### src/rtl/wallace_mul_arb.sv
// Round-robin issue controller that shares one pipelined 8x8 multiplier among NREQ requesters.
// Optional feature macro WALLACE_MUL_ARB_CNT_EN adds the issue_cnt and inflight observation ports.
module wallace_mul_arb #(
  parameter int NREQ     = 4,
  parameter int PIPE_LAT = 4,
  parameter int IDW      = $clog2(NREQ)
) (
  input  logic              clk,
  input  logic              rst_n,
  input  logic [NREQ-1:0]   req_valid,
  input  logic [8*NREQ-1:0] req_a,
  input  logic [8*NREQ-1:0] req_b,
  output logic [NREQ-1:0]   req_ready,
  output logic [7:0]        mul_a,
  output logic [7:0]        mul_b,
  input  logic [16:0]       mul_p,
  output logic [NREQ-1:0]   rsp_valid,
  output logic [16:0]       rsp_p,
  output logic [IDW-1:0]    rsp_id,
  input  logic              flush,
  output logic              idle
`ifdef WALLACE_MUL_ARB_CNT_EN
  ,
  output logic [15:0]       issue_cnt,
  output logic [3:0]        inflight
`endif
);

  typedef enum logic [1:0] {IDLE, RUN, DRAIN} state_t;

  state_t              state;
  logic [IDW-1:0]      ptr;
  logic [PIPE_LAT-1:0] tag_v;
  logic [IDW-1:0]      tag_id [PIPE_LAT];
  logic                ret_v;
  logic [IDW-1:0]      ret_id;

  logic [IDW-1:0]      gnt_id;
  logic                gnt_any;
  logic                accept;
  logic                busy;

  function automatic logic [IDW-1:0] wrap_add(input logic [IDW-1:0] p, input int k);
    int s;
    s = int'(p) + k;
    if (s >= NREQ) s -= NREQ;
    return IDW'(s);
  endfunction

  // NOTE: every always_comb output gets a default first so no path through the block infers a latch.
  always_comb begin
    gnt_any = 1'b0;
    gnt_id  = '0;
    for (int k = 0; k < NREQ; k++) begin
      if (!gnt_any && req_valid[wrap_add(ptr, k)]) begin
        gnt_any = 1'b1;
        gnt_id  = wrap_add(ptr, k);
      end
    end
  end

  // A flush request wins over any same-cycle request, and DRAIN never grants.
  always_comb begin
    req_ready = '0;
    if (gnt_any && state != DRAIN && !flush) req_ready[gnt_id] = 1'b1;
  end

  assign accept = |(req_valid & req_ready);
  // ret_v is the result-capture slot between the last tag stage and rsp_*; it is still in flight.
  assign busy   = (|tag_v) | ret_v;
  assign idle   = (state == IDLE) && !busy;

  // NOTE: state registers use non-blocking assignments so every flop samples pre-edge values.
  always_ff @(posedge clk or negedge rst_n) begin
    if (!rst_n) begin
      state     <= IDLE;
      ptr       <= '0;
      mul_a     <= '0;
      mul_b     <= '0;
      tag_v     <= '0;
      ret_v     <= 1'b0;
      rsp_valid <= '0;
      rsp_p     <= '0;
      rsp_id    <= '0;
    end else begin
      if (accept) begin
        mul_a <= req_a[8*gnt_id +: 8];
        mul_b <= req_b[8*gnt_id +: 8];
        ptr   <= wrap_add(gnt_id, 1);
      end

      for (int i = PIPE_LAT-1; i > 0; i--) tag_v[i] <= tag_v[i-1];
      tag_v[0] <= accept;
      ret_v    <= tag_v[PIPE_LAT-1];

      rsp_valid <= ret_v ? (NREQ'(1) << ret_id) : '0;
      if (ret_v) begin
        rsp_p  <= mul_p;
        rsp_id <= ret_id;
      end

      unique case (state)
        IDLE:    if (flush) state <= DRAIN;
                 else if (accept) state <= RUN;
        RUN:     if (flush) state <= DRAIN;
                 else if (!busy && !accept) state <= IDLE;
        DRAIN:   if (!busy && !flush) state <= IDLE;
        default: state <= IDLE;
      endcase
    end
  end

  // NOTE: the id pipeline is not reset; each id is only ever read while its tag_v bit is set.
  always_ff @(posedge clk) begin
    for (int i = PIPE_LAT-1; i > 0; i--) tag_id[i] <= tag_id[i-1];
    tag_id[0] <= gnt_id;
    ret_id    <= tag_id[PIPE_LAT-1];
  end

`ifdef WALLACE_MUL_ARB_CNT_EN
  always_ff @(posedge clk or negedge rst_n) begin
    if (!rst_n) issue_cnt <= '0;
    else        issue_cnt <= issue_cnt + 16'(accept);
  end

  always_comb begin
    inflight = '0;
    for (int i = 0; i < PIPE_LAT; i++) inflight = inflight + 4'(tag_v[i]);
  end
`endif

endmodule

### config.mk
export PLATFORM = asap7
export DESIGN_NAME = wallace_mul_arb
export DESIGN_NICKNAME = d
export VERILOG_FILES = /design/src/rtl/wallace_mul_arb.sv
export SDC_FILE = /design/constraint.sdc
export NUM_CORES = 1
export LEC_CHECK = 0
export ABC_AREA = 1
export ABC_CLOCK_PERIOD_IN_PS = 924
export BUFFER_PORTS_ARGS = -buffer_cell BUFx3_ASAP7_75t_R
export CAP_MARGIN = 20
export CORE_ASPECT_RATIO = 0.9
export CORE_MARGIN = 1
export CORE_UTILIZATION = 55
export CORNER = TC
export DETAILED_ROUTE_END_ITERATION = 8
export MAX_ROUTING_LAYER = M5
export PLACE_DENSITY_LB_ADDON = 0.25
export SYNTH_ARGS = -nofsm -noshare
export SYNTH_HDL_FRONTEND = slang
export SYNTH_SLANG_ARGS = --single-unit
### constraint.sdc
# times in ps, capacitances in fF
create_clock -name clk -period 924 [get_ports clk]
set_input_delay 92.4 -clock clk [delete_from_list [all_inputs] [get_ports clk]]
set_output_delay 92.4 -clock clk [all_outputs]
set_load 2 [all_outputs]
Word level (Yosys, flattened, before mapping) --
Memories as Yosys holds them, arrays and structs flattened. A register that Yosys moved wholly into a read port is not among the register bits. Cells that the tools add are included.
Word-level totals: memories 1, logic and storage cells 91, bits in latches 0, RAM bits 8, output and inout port bits 44, register bits after elaboration 48, memory bits (read-only) 0
Operators by class: bitwise operators 2, shift-type cells 3, equality and inequality tests 6, add/sub/neg operators 9, divide/modulo/power cells 0, magnitude comparators 11, multiplexer cells 31, multiply operators 0, reductions and logical operators 19
Memories:
- tag_id | words 4, bits a word 2, read ports 4, clocked after memory_dff 1, wr ports 4, RTL line 34 | logic [IDW-1:0] tag_id [PIPE_LAT];
Operators by type and width (count):
- $shiftx A32 B6 Y8 | 2
- $mux W2 | 14
- $lt A2 B3 Y1 const B | 5
- $ge A3 B3 Y1 const B | 4
- $sub A2 B1 Y2 const B | 5
- $logic_and A1 B1 Y1 | 9
- $mux W1 | 9
- $bmux W1 S2 | 4
- $mux W4 | 2
- $reduce_or A4 Y1 | 2
- $add A2 B1 Y3 const B | 2
- $add A2 B2 Y3 const B | 2
- $logic_not A1 Y1 | 6
- $ne A3 B3 Y1 const B | 2
- $pmux W2 S3 | 1
- $and A4 B4 Y4 | 1
- $ne A2 B2 Y1 const B | 2
- $shl A1 B2 Y4 const A | 1
- $ge A2 B3 Y1 const B | 1
- $reduce_and A3 Y1 | 1
- $demux W1 S2 | 1
- $eq A2 B1 Y1 const B | 1
- $eq A2 B2 Y1 const B | 1
- $ge A2 B1 Y1 const B | 1
- 2 further kinds | 2

Depth between registers and ports, before layout --
Gate-level depths: netlist of run 1.
depth in word-level cells 26, depth in mapped cells 13, mapped depth without buffers 11

Worst setup path after synthesis of run 1 --
Ideal clock, no wire load.
path type register to output, start register ptr[0], end output port req_ready[0], arrival 340.0 ps, required time 831.6 ps, setup slack 491.6 ps, cell stages (with the launch flop) 12, cell sequence DFFASRHQNx1 -> BUFx6f -> XOR2x2 -> NOR2x1 -> OAI21x1 -> NOR2x1 -> NAND2x1 -> AOI21x1 -> BUFx3 -> INVx3 -> BUFx6f -> NOR2x1
Between the ends: longest elaborated chain between the ends 19, elaborated cells between the ends (all ways) 45, classes of those cells 7 x add/sub; 6 x order compare; 23 x mux; 9 x reduce/logical
RTL lines:
- from (decl) | RTL line 32 | logic [IDW-1:0] ptr;
- from (signal assigned) | RTL line 89 | ptr <= wrap_add(gnt_id, 1);
- parallel branches: the longest is 13 deep, another holds $add A2 B1 Y3
- $mux W2 (*) | RTL line 55 | if (!gnt_any && req_valid[wrap_add(ptr, k)]) begin
- via gnt_id[1] | RTL line 38 | logic [IDW-1:0] gnt_id;
- $lt A2 B3 Y1 (not written as such) or $ge A2 B1 Y1 (tied branches) | RTL line 65 | if (gnt_any && state != DRAIN && !flush) req_ready[gnt_id] = 1'b1;
- $logic_and A1 B1 Y1 (not written as such) | RTL line 65
- $mux W1 (not written as such) | RTL line 65
- $demux W1 S2 (*) | RTL line 65
- $mux W4 (*) | RTL line 65
- to (decl) | RTL line 13 | output logic [NREQ-1:0] req_ready,
Mark *: on every way through the listed nets, which the timed path passes. The select of a mux whose other input is x is not followed.

Worst setup path in the final report of run 1 --
start register ptr[0], end output port req_ready[2]
Between the ends: longest elaborated chain between the ends 19, elaborated cells between the ends (all ways) 45, classes of those cells 7 x add/sub; 6 x order compare; 23 x mux; 9 x reduce/logical
RTL lines (RTL line):
- parallel branches: the longest is 18 deep, another holds $add A2 B1 Y3
- $mux W4 (*) | 65
Mark *: on every way between the ends. The select of a mux whose other input is x is not followed.

==> impl_metrics.toml, run 1 <==
[run_status]
status = "completed"

[clock_network]
htreeDepth = 3
clock-root-buffer = "BUFx2"
postCtsHoldBufs = 0
ctsResizeCount = 0
cts_made_buffers = 9
cts_setup_buffers = 0
clock_path_buffers = 2
cts.sinks = 58
cts_tree = "done"
insertion_delay_ps = 61
path_clk_slew_ps = 30

[yosys]
synth_top_area_share_pct = 35.2
netlist_instances = 405
synth_compound_area_share_pct = 23.7
avgSynthCellArea_um2 = 0.128
synth_comb_area_leader = "simple AND/OR/NAND/NOR gates"
synthAdderAreaFrac_pct = 0
ys_seq_area_share_pct = 40.8
synthSimpleGateAreaFrac_pct = 24.4
synthTopCellsByCount = "NOR2x1 (87), INVx1 (79), DFFASRHQNx1 (48)"
yosysMostFrequentCell = "NOR2x1"
yosysTopAreaCell = "DFFASRHQNx1"
synth_area_um2 = 51.7
synthXorXnorAreaFrac_pct = 0.620
synth_seq_cells = 58
yosysUniqueCellTypes = 29
synth_area_leaders = "DFFASRHQNx1 (35%), NOR2x1 (15%), OAI21x1 (9.0%)"
yosysWarnings = 1
synth_flop_cell = "DFFASRHQNx1"
async_reset_ff_share_pct = 82.8

[sta]
hold_violations = 0
timing.final.crit_period_ps = 708
timing.fmax_mhz = 1410
drv_slew = 0
rsz0062_at_grt = "no"
worst_slew_pin_slew_ps = 204
setup_viol = 0
fin_setup_tns_ps = 0
relSlewSlack_pct = 36.3
fin_crit_sh_pct = 76.6
skew_ps = 4.75

[route]
wl_per_cell_um = 1.55
firstDrtPassIters = 2
drtIter0Drc = 41
wl_mm = 1.01
via_per_inst = 5.86
detail-route-antenna-nets = 0
vias = 3808
drc = 0

[worst_hold_path]
hold_path_depth = 1
hold_start = "tag_id[0][0]$_DFF_P_"
hp-class = "register to register"

[critical_path]
cp-startpoint = "ptr[0]$_DFFE_PN0P_"
worst_ep_arrival_time_ps = 616
critPathLaunchType = "register"
reg2regPathDepth = 12
crit_type = "register to output pin"
crit_fanout = 20
end_kind = "output pin"
rr_startpoint = "ptr[0]$_DFFE_PN0P_"
worstPathRequired_ps = 832

[power]
power_frac_clock_pct = 8.7
intPower_uw = 282
switching_share_pct = 50.5
pwr-share-comb_pct = 66.0
netSwitchingPower_uw = 288
seqPwrFrac_pct = 25.4
p_per_area_nw_per_um2 = 8460
p_leak_uw = 0.0455
ir_worst_vdd_uv = 4600

[flow_run]
max-cap-violations = 0

[place]
dp_hpwl_um = 841
portBuffers = 131
gp_congestion = 0.593
placed_cell_area_um2 = 65.8

[finish]
drive_gt1_share_pct = 28.8
diodes = 0
n_fill_cell = 489
finalInstanceArea_um2 = 67.3
area.growth.synth_to_final_pct = 30.2
layout.nets = 667
seq_area_um2 = 21.1
multiInputGateArea_um2 = 25.2

[global_route]
grt_pass1_vias = 3736
track_usage_pct = 12.4
grt_pass1_wl_mm = 1.68
grt_max_degree = 49
grt_overflow = 0

[floorplanning]
chipWidth_um = 12.2
core_area_um2 = 90.5
dieArea_um2 = 137
num_io_pins = 132
start_util_pct = 57.2
die_y_um = 11.2
rows = 33
[path summary, 6_finish.rpt]
| kind | endpoint | slack (ps) |
|---|---|---|
| max | req_ready[2] | 216 |
| min | tag_id[1][0]$_DFF_P_ | 38 |
| max reg2reg | mul_a[2]$_DFFE_PN0P_ | 346 |
| min reg2reg | tag_id[1][0]$_DFF_P_ | 38 |
| max in group asynchronous | mul_b[3]$_DFFE_PN0P_ | 837 |
| min in group asynchronous | rsp_p[13]$_DFFE_PN0P_ | 45 |
[registers in the layout, summed over array words and instances (netlist names)]
signal and flops:
rsp_p 17, mul_a 8, mul_b 8, tag_id 8, rsp_valid 4, tag_v 4
ptr 2, ret_id 2, rsp_id 2, state 2, ret_v 1
[critical path, cell delays in order (launching register included)]
cell,delay [ps]
DFFASRHQNx1,123
INVx2,49
NOR2x1,35
NOR2x1,24
NOR2x1,19
AO21x1,102
INVx1,57
BUFx3,58
NAND2x1,35
NOR2x1,22
BUFx3,27
[metrics by stage]
step	utilization [%]	hold WS, ps	total power, µW	instances	worst slack (ps)
2_1_floorplan	-	42.4	463	452	492
3_3_place_gp	72.6	42.5	515	633	290
3_5_place_dp	72.8	42.7	524	634	285
4_1_cts	74.4	38.3	572	650	213
5_1_grt	74.4	38.2	595	650	187
6_report	74.4	37.9	570	650	216
[area by class of cell]
cell class	count	share of cell area, %
clock buffer	13	1.84
clock inverter	3	0.368
inverter	82	5.41
multi-input combinational	245	37.4
sequential	58	31.4
tap	66	2.86
tie	48	3.12
timing repair buffer	135	17.6
[layout by cell type, fill, tap and decap left out]
master / Yosys / routed
AND2x2: 6 / 6
AND3x1: 2 / 2
AND5x1: 1 / 1
AO21x1: 24 / 24
AOI211x1: 16 / 16
AOI21x1: 20 / 20
BUFx2: 12 / 9
BUFx3: 2 / 134
BUFx4f: 2 / 2
BUFx6f: 3 / 1
BUFx8: 0 / 2
DFFASRHQNx1: 48 / 48
DFFHQNx1: 10 / 10
INVx1: 79 / 79
INVx2: 2 / 2
INVx3: 1 / 2
INVx4: 0 / 2
NAND2x1: 36 / 36
NAND2x2: 2 / 2
NOR2x1: 87 / 87
NOR2x2: 2 / 2
NOR3x1: 1 / 1
OA211x2: 1 / 1
OA21x2: 1 / 1
OAI21x1: 40 / 40
OAI22x1: 1 / 1
OR3x1: 2 / 2
OR4x1: 1 / 1
TIEHIx1: 1 / 48
XNOR2x2: 1 / 1
XOR2x2: 1 / 1
[power by group through the flow]
stage	combinational [µW]	sequential (µW)	clock, µW
after global routing	396	147	52.4
final	376	144	49.4
after detailed placement	376	147	0
after floorplan	321	141	0
after CTS	377	145	50.0
after global placement	369	147	0
[logic make-up after synthesis]
logic type      after synthesis
xor+xnor                      2
buf+inv                     101
simple gates                140
flops                        58
compound gates              103
other cells                   1
[routing by layer]
metal	vias up	wire [µm]	GRT usage, %
M4	83	125	3.27
M1	1547	-	-
M6	0	0	-
M7	-	0	-
M2	1925	365	21.9
M5	0	80	4.98
M3	253	439	16.9
Note: power is estimated with default switching activity, not from simulation.
==> run 2: changes to the inputs <==
--- a/config.mk
+++ b/config.mk
@@ -6,12 +6,12 @@
 export NUM_CORES = 1
 export LEC_CHECK = 0
 export ABC_AREA = 1
-export ABC_CLOCK_PERIOD_IN_PS = 924
+export ABC_CLOCK_PERIOD_IN_PS = 690
 export BUFFER_PORTS_ARGS = -buffer_cell BUFx3_ASAP7_75t_R
 export CAP_MARGIN = 20
 export CORE_ASPECT_RATIO = 0.9
 export CORE_MARGIN = 1
-export CORE_UTILIZATION = 55
+export CORE_UTILIZATION = 52
 export CORNER = TC
 export DETAILED_ROUTE_END_ITERATION = 8
 export MAX_ROUTING_LAYER = M5
==> constraint.sdc (replaced) <==
# times in ps, capacitances in fF
create_clock -name clk -period 690 [get_ports clk]
set_input_delay 69 -clock clk [delete_from_list [all_inputs] [get_ports clk]]
set_output_delay 69 -clock clk [all_outputs]
set_load 2 [all_outputs]
==> run 2 against run 1 <==
Compared with the run above:
- via count down 0.55%
- combinational power grew 34%
- sequential power is 35% higher
- highest routed layer unchanged
- final area grew 0.35%
==> impl_metrics.toml, run 2 (synthesis gave the netlist of run 1 again) <==
[run_status]
status = "completed"

[clock_network]
path_clk_slew_ps = 30
insertion_delay_ps = 60
clock_path_buffers = 2
cts_made_buffers = 9
htreeDepth = 3
clock-root-buffer = "BUFx2"
cts.sinks = 58
cts_tree = "done"
cts_setup_buffers = 0
ctsResizeCount = 0
postCtsHoldBufs = 0

[finish]
layout.nets = 669
mostFrequentLayoutCell = "BUFx3"
diodes = 0
largest_register_ff_count = 17
area.growth.synth_to_final_pct = 30.7
seq_area_um2 = 21.1
multiInputGateArea_um2 = 25.2
largest-register = "rsp_p"
layout_common_cells = "BUFx3 (137), NOR2x1 (87), INVx1 (79)"
n_fill_cell = 540
drive_gt1_share_pct = 29.0

[place]
dp_slack_ps = 155
dp_hpwl_um = 847
portBuffers = 131
gp_congestion = 0.607

[critical_path]
end_kind = "output pin"
worstPathRequired_ps = 621
crit_fanout = 20
crit_type = "register to output pin"
rr_startpoint = "ptr[0]$_DFFE_PN0P_"
worst_ep_arrival_time_ps = 537
critPathLaunchType = "register"
cp-startpoint = "ptr[0]$_DFFE_PN0P_"

[sta]
fin_crit_sh_pct = 87.9
hold_ws_ps = 22.6
skew_ps = 4.86
hold_violations = 0
rsz0062_at_grt = "no"
setup_slack_ps = 83.6
worst_slew_pin_slew_ps = 172
timing.fmax_mhz = 1650
setup_viol = 0
drv_slew = 0
timing.final.crit_period_ps = 606
fin_setup_tns_ps = 0
relSlewSlack_pct = 46.2

[power]
ir_worst_vdd_uv = 5190
p_leak_uw = 0.0458
p_per_area_nw_per_um2 = 11300

[worst_hold_path]
hp-class = "primary input to register"
hold_start = "mul_p[5]"

[flow_run]
max-cap-violations = 0

[global_route]
grt_pass1_wl_mm = 1.71
track_usage_pct = 11.8
grt_max_degree = 49
grt_overflow = 0
grt_pass1_vias = 3733

[route]
wl_mm = 1.02
detail-route-antenna-nets = 0
vias = 3787
wl_per_cell_um = 1.56
via_per_inst = 5.79
drc = 0
firstDrtPassIters = 3
drtIter0Drc = 61

[floorplanning]
die_y_um = 11.5
rows = 34
dieArea_um2 = 143
start_util_pct = 53.8
core_area_um2 = 96.2
chipWidth_um = 12.5
num_io_pins = 132
[run 2: cell types whose count changed in the layout (fill, tap and decap cells not counted), sizes merged]
cell  change
BUF       +2
[run 2: worst max-delay path, cell delays in order, from the launching register on]
cell,delay [ps]
DFFASRHQNx1,124
INVx2,48
NOR2x1,34
NOR2x1,25
NOR2x1,19
AO21x1,22
BUFx3,42
INVx1,26
BUFx3,48
NAND2x1,35
NOR2x1,21
BUFx3,25
[run 2: report_power, final]
part / internal [µW] / switching [µW]
logic: 181 / 321
registers: 165 / 28.9
clock network: 33.1 / 35.8
total: 379 / 386
[run 2: per-stage QoR]
step | utilization [%] | std cells | total power (µW) | instance area, µm²
floorplan | - | 452 | 620 | 53.8
global placement | 68.6 | 638 | 696 | 66.0
detailed placement | 68.6 | 638 | 704 | 66.0
CTS | 70.2 | 654 | 771 | 67.5
global route | 70.2 | 654 | 801 | 67.5
finish | 70.2 | 654 | 765 | 67.5
[run 2: worst paths after layout]
| path | to | slack (ps) | cells after the start |
|---|---|---|---|
| min in group asynchronous | rsp_p[8]$_DFFE_PN0P_ | 25 | 1 |
| max in group asynchronous | mul_a[4]$_DFFE_PN0P_ | 623 | 1 |
| worst min-delay path | rsp_p[5]$_DFFE_PN0P_ | 23 | 2 |
| worst min register to register | ret_id[1]$_DFF_P_ | 36 | 1 |
| worst max-delay path | req_ready[2] | 84 | 11 |
| worst max register to register | mul_a[5]$_DFFE_PN0P_ | 156 | 12 |
[run 2: layer usage]
| layer | global-route usage (%) | vias up | routed length, µm |
|---|---|---|---|
| M7 | - | - | 0 |
| M6 | - | 0 | 0 |
| M5 | 3.31 | 0 | 61 |
| M4 | 3.42 | 71 | 118 |
| M3 | 16.4 | 234 | 454 |
| M2 | 21.8 | 1931 | 386 |
| M1 | - | 1551 | - |
[run 2: layout make-up]
class	count	area share, %
tie cells	48	3.11
repair buffers	137	17.7
multi-input cells	245	37.3
clock inverters	3	0.345
flip-flops and latches	58	31.3
clock buffers	13	1.94
inverters	82	5.40
well taps	68	2.94
==> run 3: changes to the inputs <==
--- a/config.mk
+++ b/config.mk
@@ -15,7 +15,7 @@
 export CORNER = TC
 export DETAILED_ROUTE_END_ITERATION = 8
 export MAX_ROUTING_LAYER = M5
-export PLACE_DENSITY_LB_ADDON = 0.25
+export PLACE_DENSITY = 0.88
 export SYNTH_ARGS = -nofsm -noshare
 export SYNTH_HDL_FRONTEND = slang
 export SYNTH_SLANG_ARGS = --single-unit
==> run 3 against run 2 <==
Compared with the run above:
- count of clock-buffer cells in the layout shrank 1
- clock skew grew 1.2 ps
- first-iteration DRC count grew 56%
- sequential share of layout area is essentially flat
- largest power group unchanged
- power is essentially flat
==> impl_metrics.toml, run 3 (synthesis gave the netlist of run 1 again) <==
[power]
power_frac_clock_pct = 9.2
switching_share_pct = 51.0
pwr-share-comb_pct = 65.6
p_leak_uw = 0.0456
netSwitchingPower_uw = 391
ir_worst_vdd_uv = 4830
seqPwrFrac_pct = 25.3
intPower_uw = 375
total_power_uw = 765
p_per_area_nw_per_um2 = 11300

[clock_network]
cts_setup_buffers = 0
cts_tree = "done"
cts_made_buffers = 9
ctsResizeCount = 0
clock-root-buffer = "BUFx2"
clock_path_buffers = 2
htreeDepth = 3
path_clk_slew_ps = 35
postCtsHoldBufs = 0
insertion_delay_ps = 63
cts.sinks = 58

[floorplanning]
rows = 34
dieArea_um2 = 143
num_io_pins = 132
chipWidth_um = 12.5
start_util_pct = 53.8
die_y_um = 11.5
core_area_um2 = 96.2

[worst_hold_path]
hp-class = "primary input to register"

[place]
portBuffers = 131
gp_congestion = 0.585
dp_hpwl_um = 883

[critical_path]
reg2reg_to = "mul_a[2]$_DFFE_PN0P_"
critPathCapture = "req_ready[2]"
worst-path-buf-inv = 2
cpMostUsedCell = "NOR2x1"
crit_type = "register to output pin"
crit_family = "simple AND/OR/NAND/NOR gates"
crit_fanout = 17
worst_ep_arrival_time_ps = 557
cp_slowest_cell = "DFFASRHQNx1"
r2r_setup_slack_ps = 96
critPathLaunchType = "register"
reg2regPathDepth = 11
rr_startpoint = "ptr[0]$_DFFE_PN0P_"
cpPeakStageDelay_ps = 126
cp-startpoint = "ptr[0]$_DFFE_PN0P_"
path_depth = 10
worstPathRequired_ps = 621
path_cells = "INVx2, NOR2x1, NOR2x1, NOR2x1, OAI21x1, NAND2x2, OAI21x1, NAND2x1, NOR2x1, BUFx3"
end_kind = "output pin"

[sta]
skew_ps = 6.10
timing.fmax_mhz = 1600
drv_slew = 0
fin_crit_sh_pct = 90.8
relSlewSlack_pct = 46.5
timing.final.crit_period_ps = 626
worst_slew_pin_slew_ps = 171
hold_violations = 0
setup_viol = 0
fin_setup_tns_ps = 0
rsz0062_at_grt = "no"

[route]
via_per_inst = 5.98
drtIter0Drc = 95
firstDrtPassIters = 3
detail-route-antenna-nets = 0
drc = 0
wl_per_cell_um = 1.66
vias = 3904
wl_mm = 1.09

[global_route]
track_usage_pct = 12.5
grt_pass1_vias = 3890
grt_overflow = 0
grt_max_degree = 49
grt_pass1_wl_mm = 1.79

[run_status]
status = "completed"

[finish]
n_fill_cell = 510
post-route-util_pct = 70.1
layout_common_cells = "BUFx3 (136), NOR2x1 (87), INVx1 (79)"
area.growth.synth_to_final_pct = 30.5
largest_register_ff_count = 17
largest-register = "rsp_p"
diodes = 0
layout.nets = 668
mostFrequentLayoutCell = "BUFx3"
drive_gt1_share_pct = 28.9

[flow_run]
max-cap-violations = 0
run 3: power groups by stage:
stage / combinational (µW) / clock [µW] / sequential [µW]
global placement: 494 / 0 / 196
floorplan: 430 / 0 / 189
finish: 502 / 70.2 / 193
global route: 529 / 74.2 / 196
detailed placement: 503 / 0 / 197
CTS: 504 / 70.7 / 194
run 3: layout make-up:
type	count	area, µm²	share of cell area [%]
Tap cell	68	1.98	2.94
Sequential cell	58	21.1	31.3
Inverter	82	3.65	5.40
Tie cell	48	2.10	3.11
Clock buffer	12	1.14	1.69
Multi-Input combinational cell	245	25.2	37.3
Timing Repair Buffer	136	11.9	17.6
Clock inverter	4	0.394	0.584
run 3: worst min-delay path by stage:
stage / startpoint / to / slack, ps / cells past startpoint
global placement: tag_id[3][1]$_DFF_P_ / ret_id[1]$_DFF_P_ / 42 / 1
finish: mul_p[13] / rsp_p[13]$_DFFE_PN0P_ / 17 / 2
floorplan: tag_id[3][0]$_DFF_P_ / ret_id[0]$_DFF_P_ / 42 / 1
global route: mul_p[13] / rsp_p[13]$_DFFE_PN0P_ / 11 / 2
CTS: mul_p[13] / rsp_p[13]$_DFFE_PN0P_ / 17 / 2
detailed placement: tag_id[1][1]$_DFF_P_ / tag_id[2][1]$_DFF_P_ / 43 / 1
run 3: per-layer routing:
metal  routed length, µm  track usage [%]  share of wire, %  vias up
M2                   375             21.4                35     2042
M7                     0                -                 0        -
M1                     -                -                 -     1549
M4                   169             5.25                16       57
M5                    44             2.85               4.1        0
M6                     0                -                 0        0
M3                   498             18.0                46      256
run 3: through the flow:
| step | setup WS (ps) | hold WS, ps | cell area, µm² | std cells |
|---|---|---|---|---|
| after floorplan | 281 | 42.4 | 53.8 | 452 |
| after global placement | 127 | 42.4 | 65.9 | 637 |
| after detailed placement | 111 | 42.8 | 65.9 | 637 |
| after CTS | 64.6 | 16.5 | 67.4 | 653 |
| after global routing | 39.8 | 11.4 | 67.4 | 653 |
| final | 63.7 | 17.4 | 67.4 | 653 |
run 3: worst reg2reg max path: cells and delay by family, from the launching register on:
| kind | cells | stage delay, ps |
|---|---|---|
| flops | 1 | 126 |
| buf+inv | 2 | 120 |
| simple gates | 5 | 192 |
| compound gates | 4 | 137 |
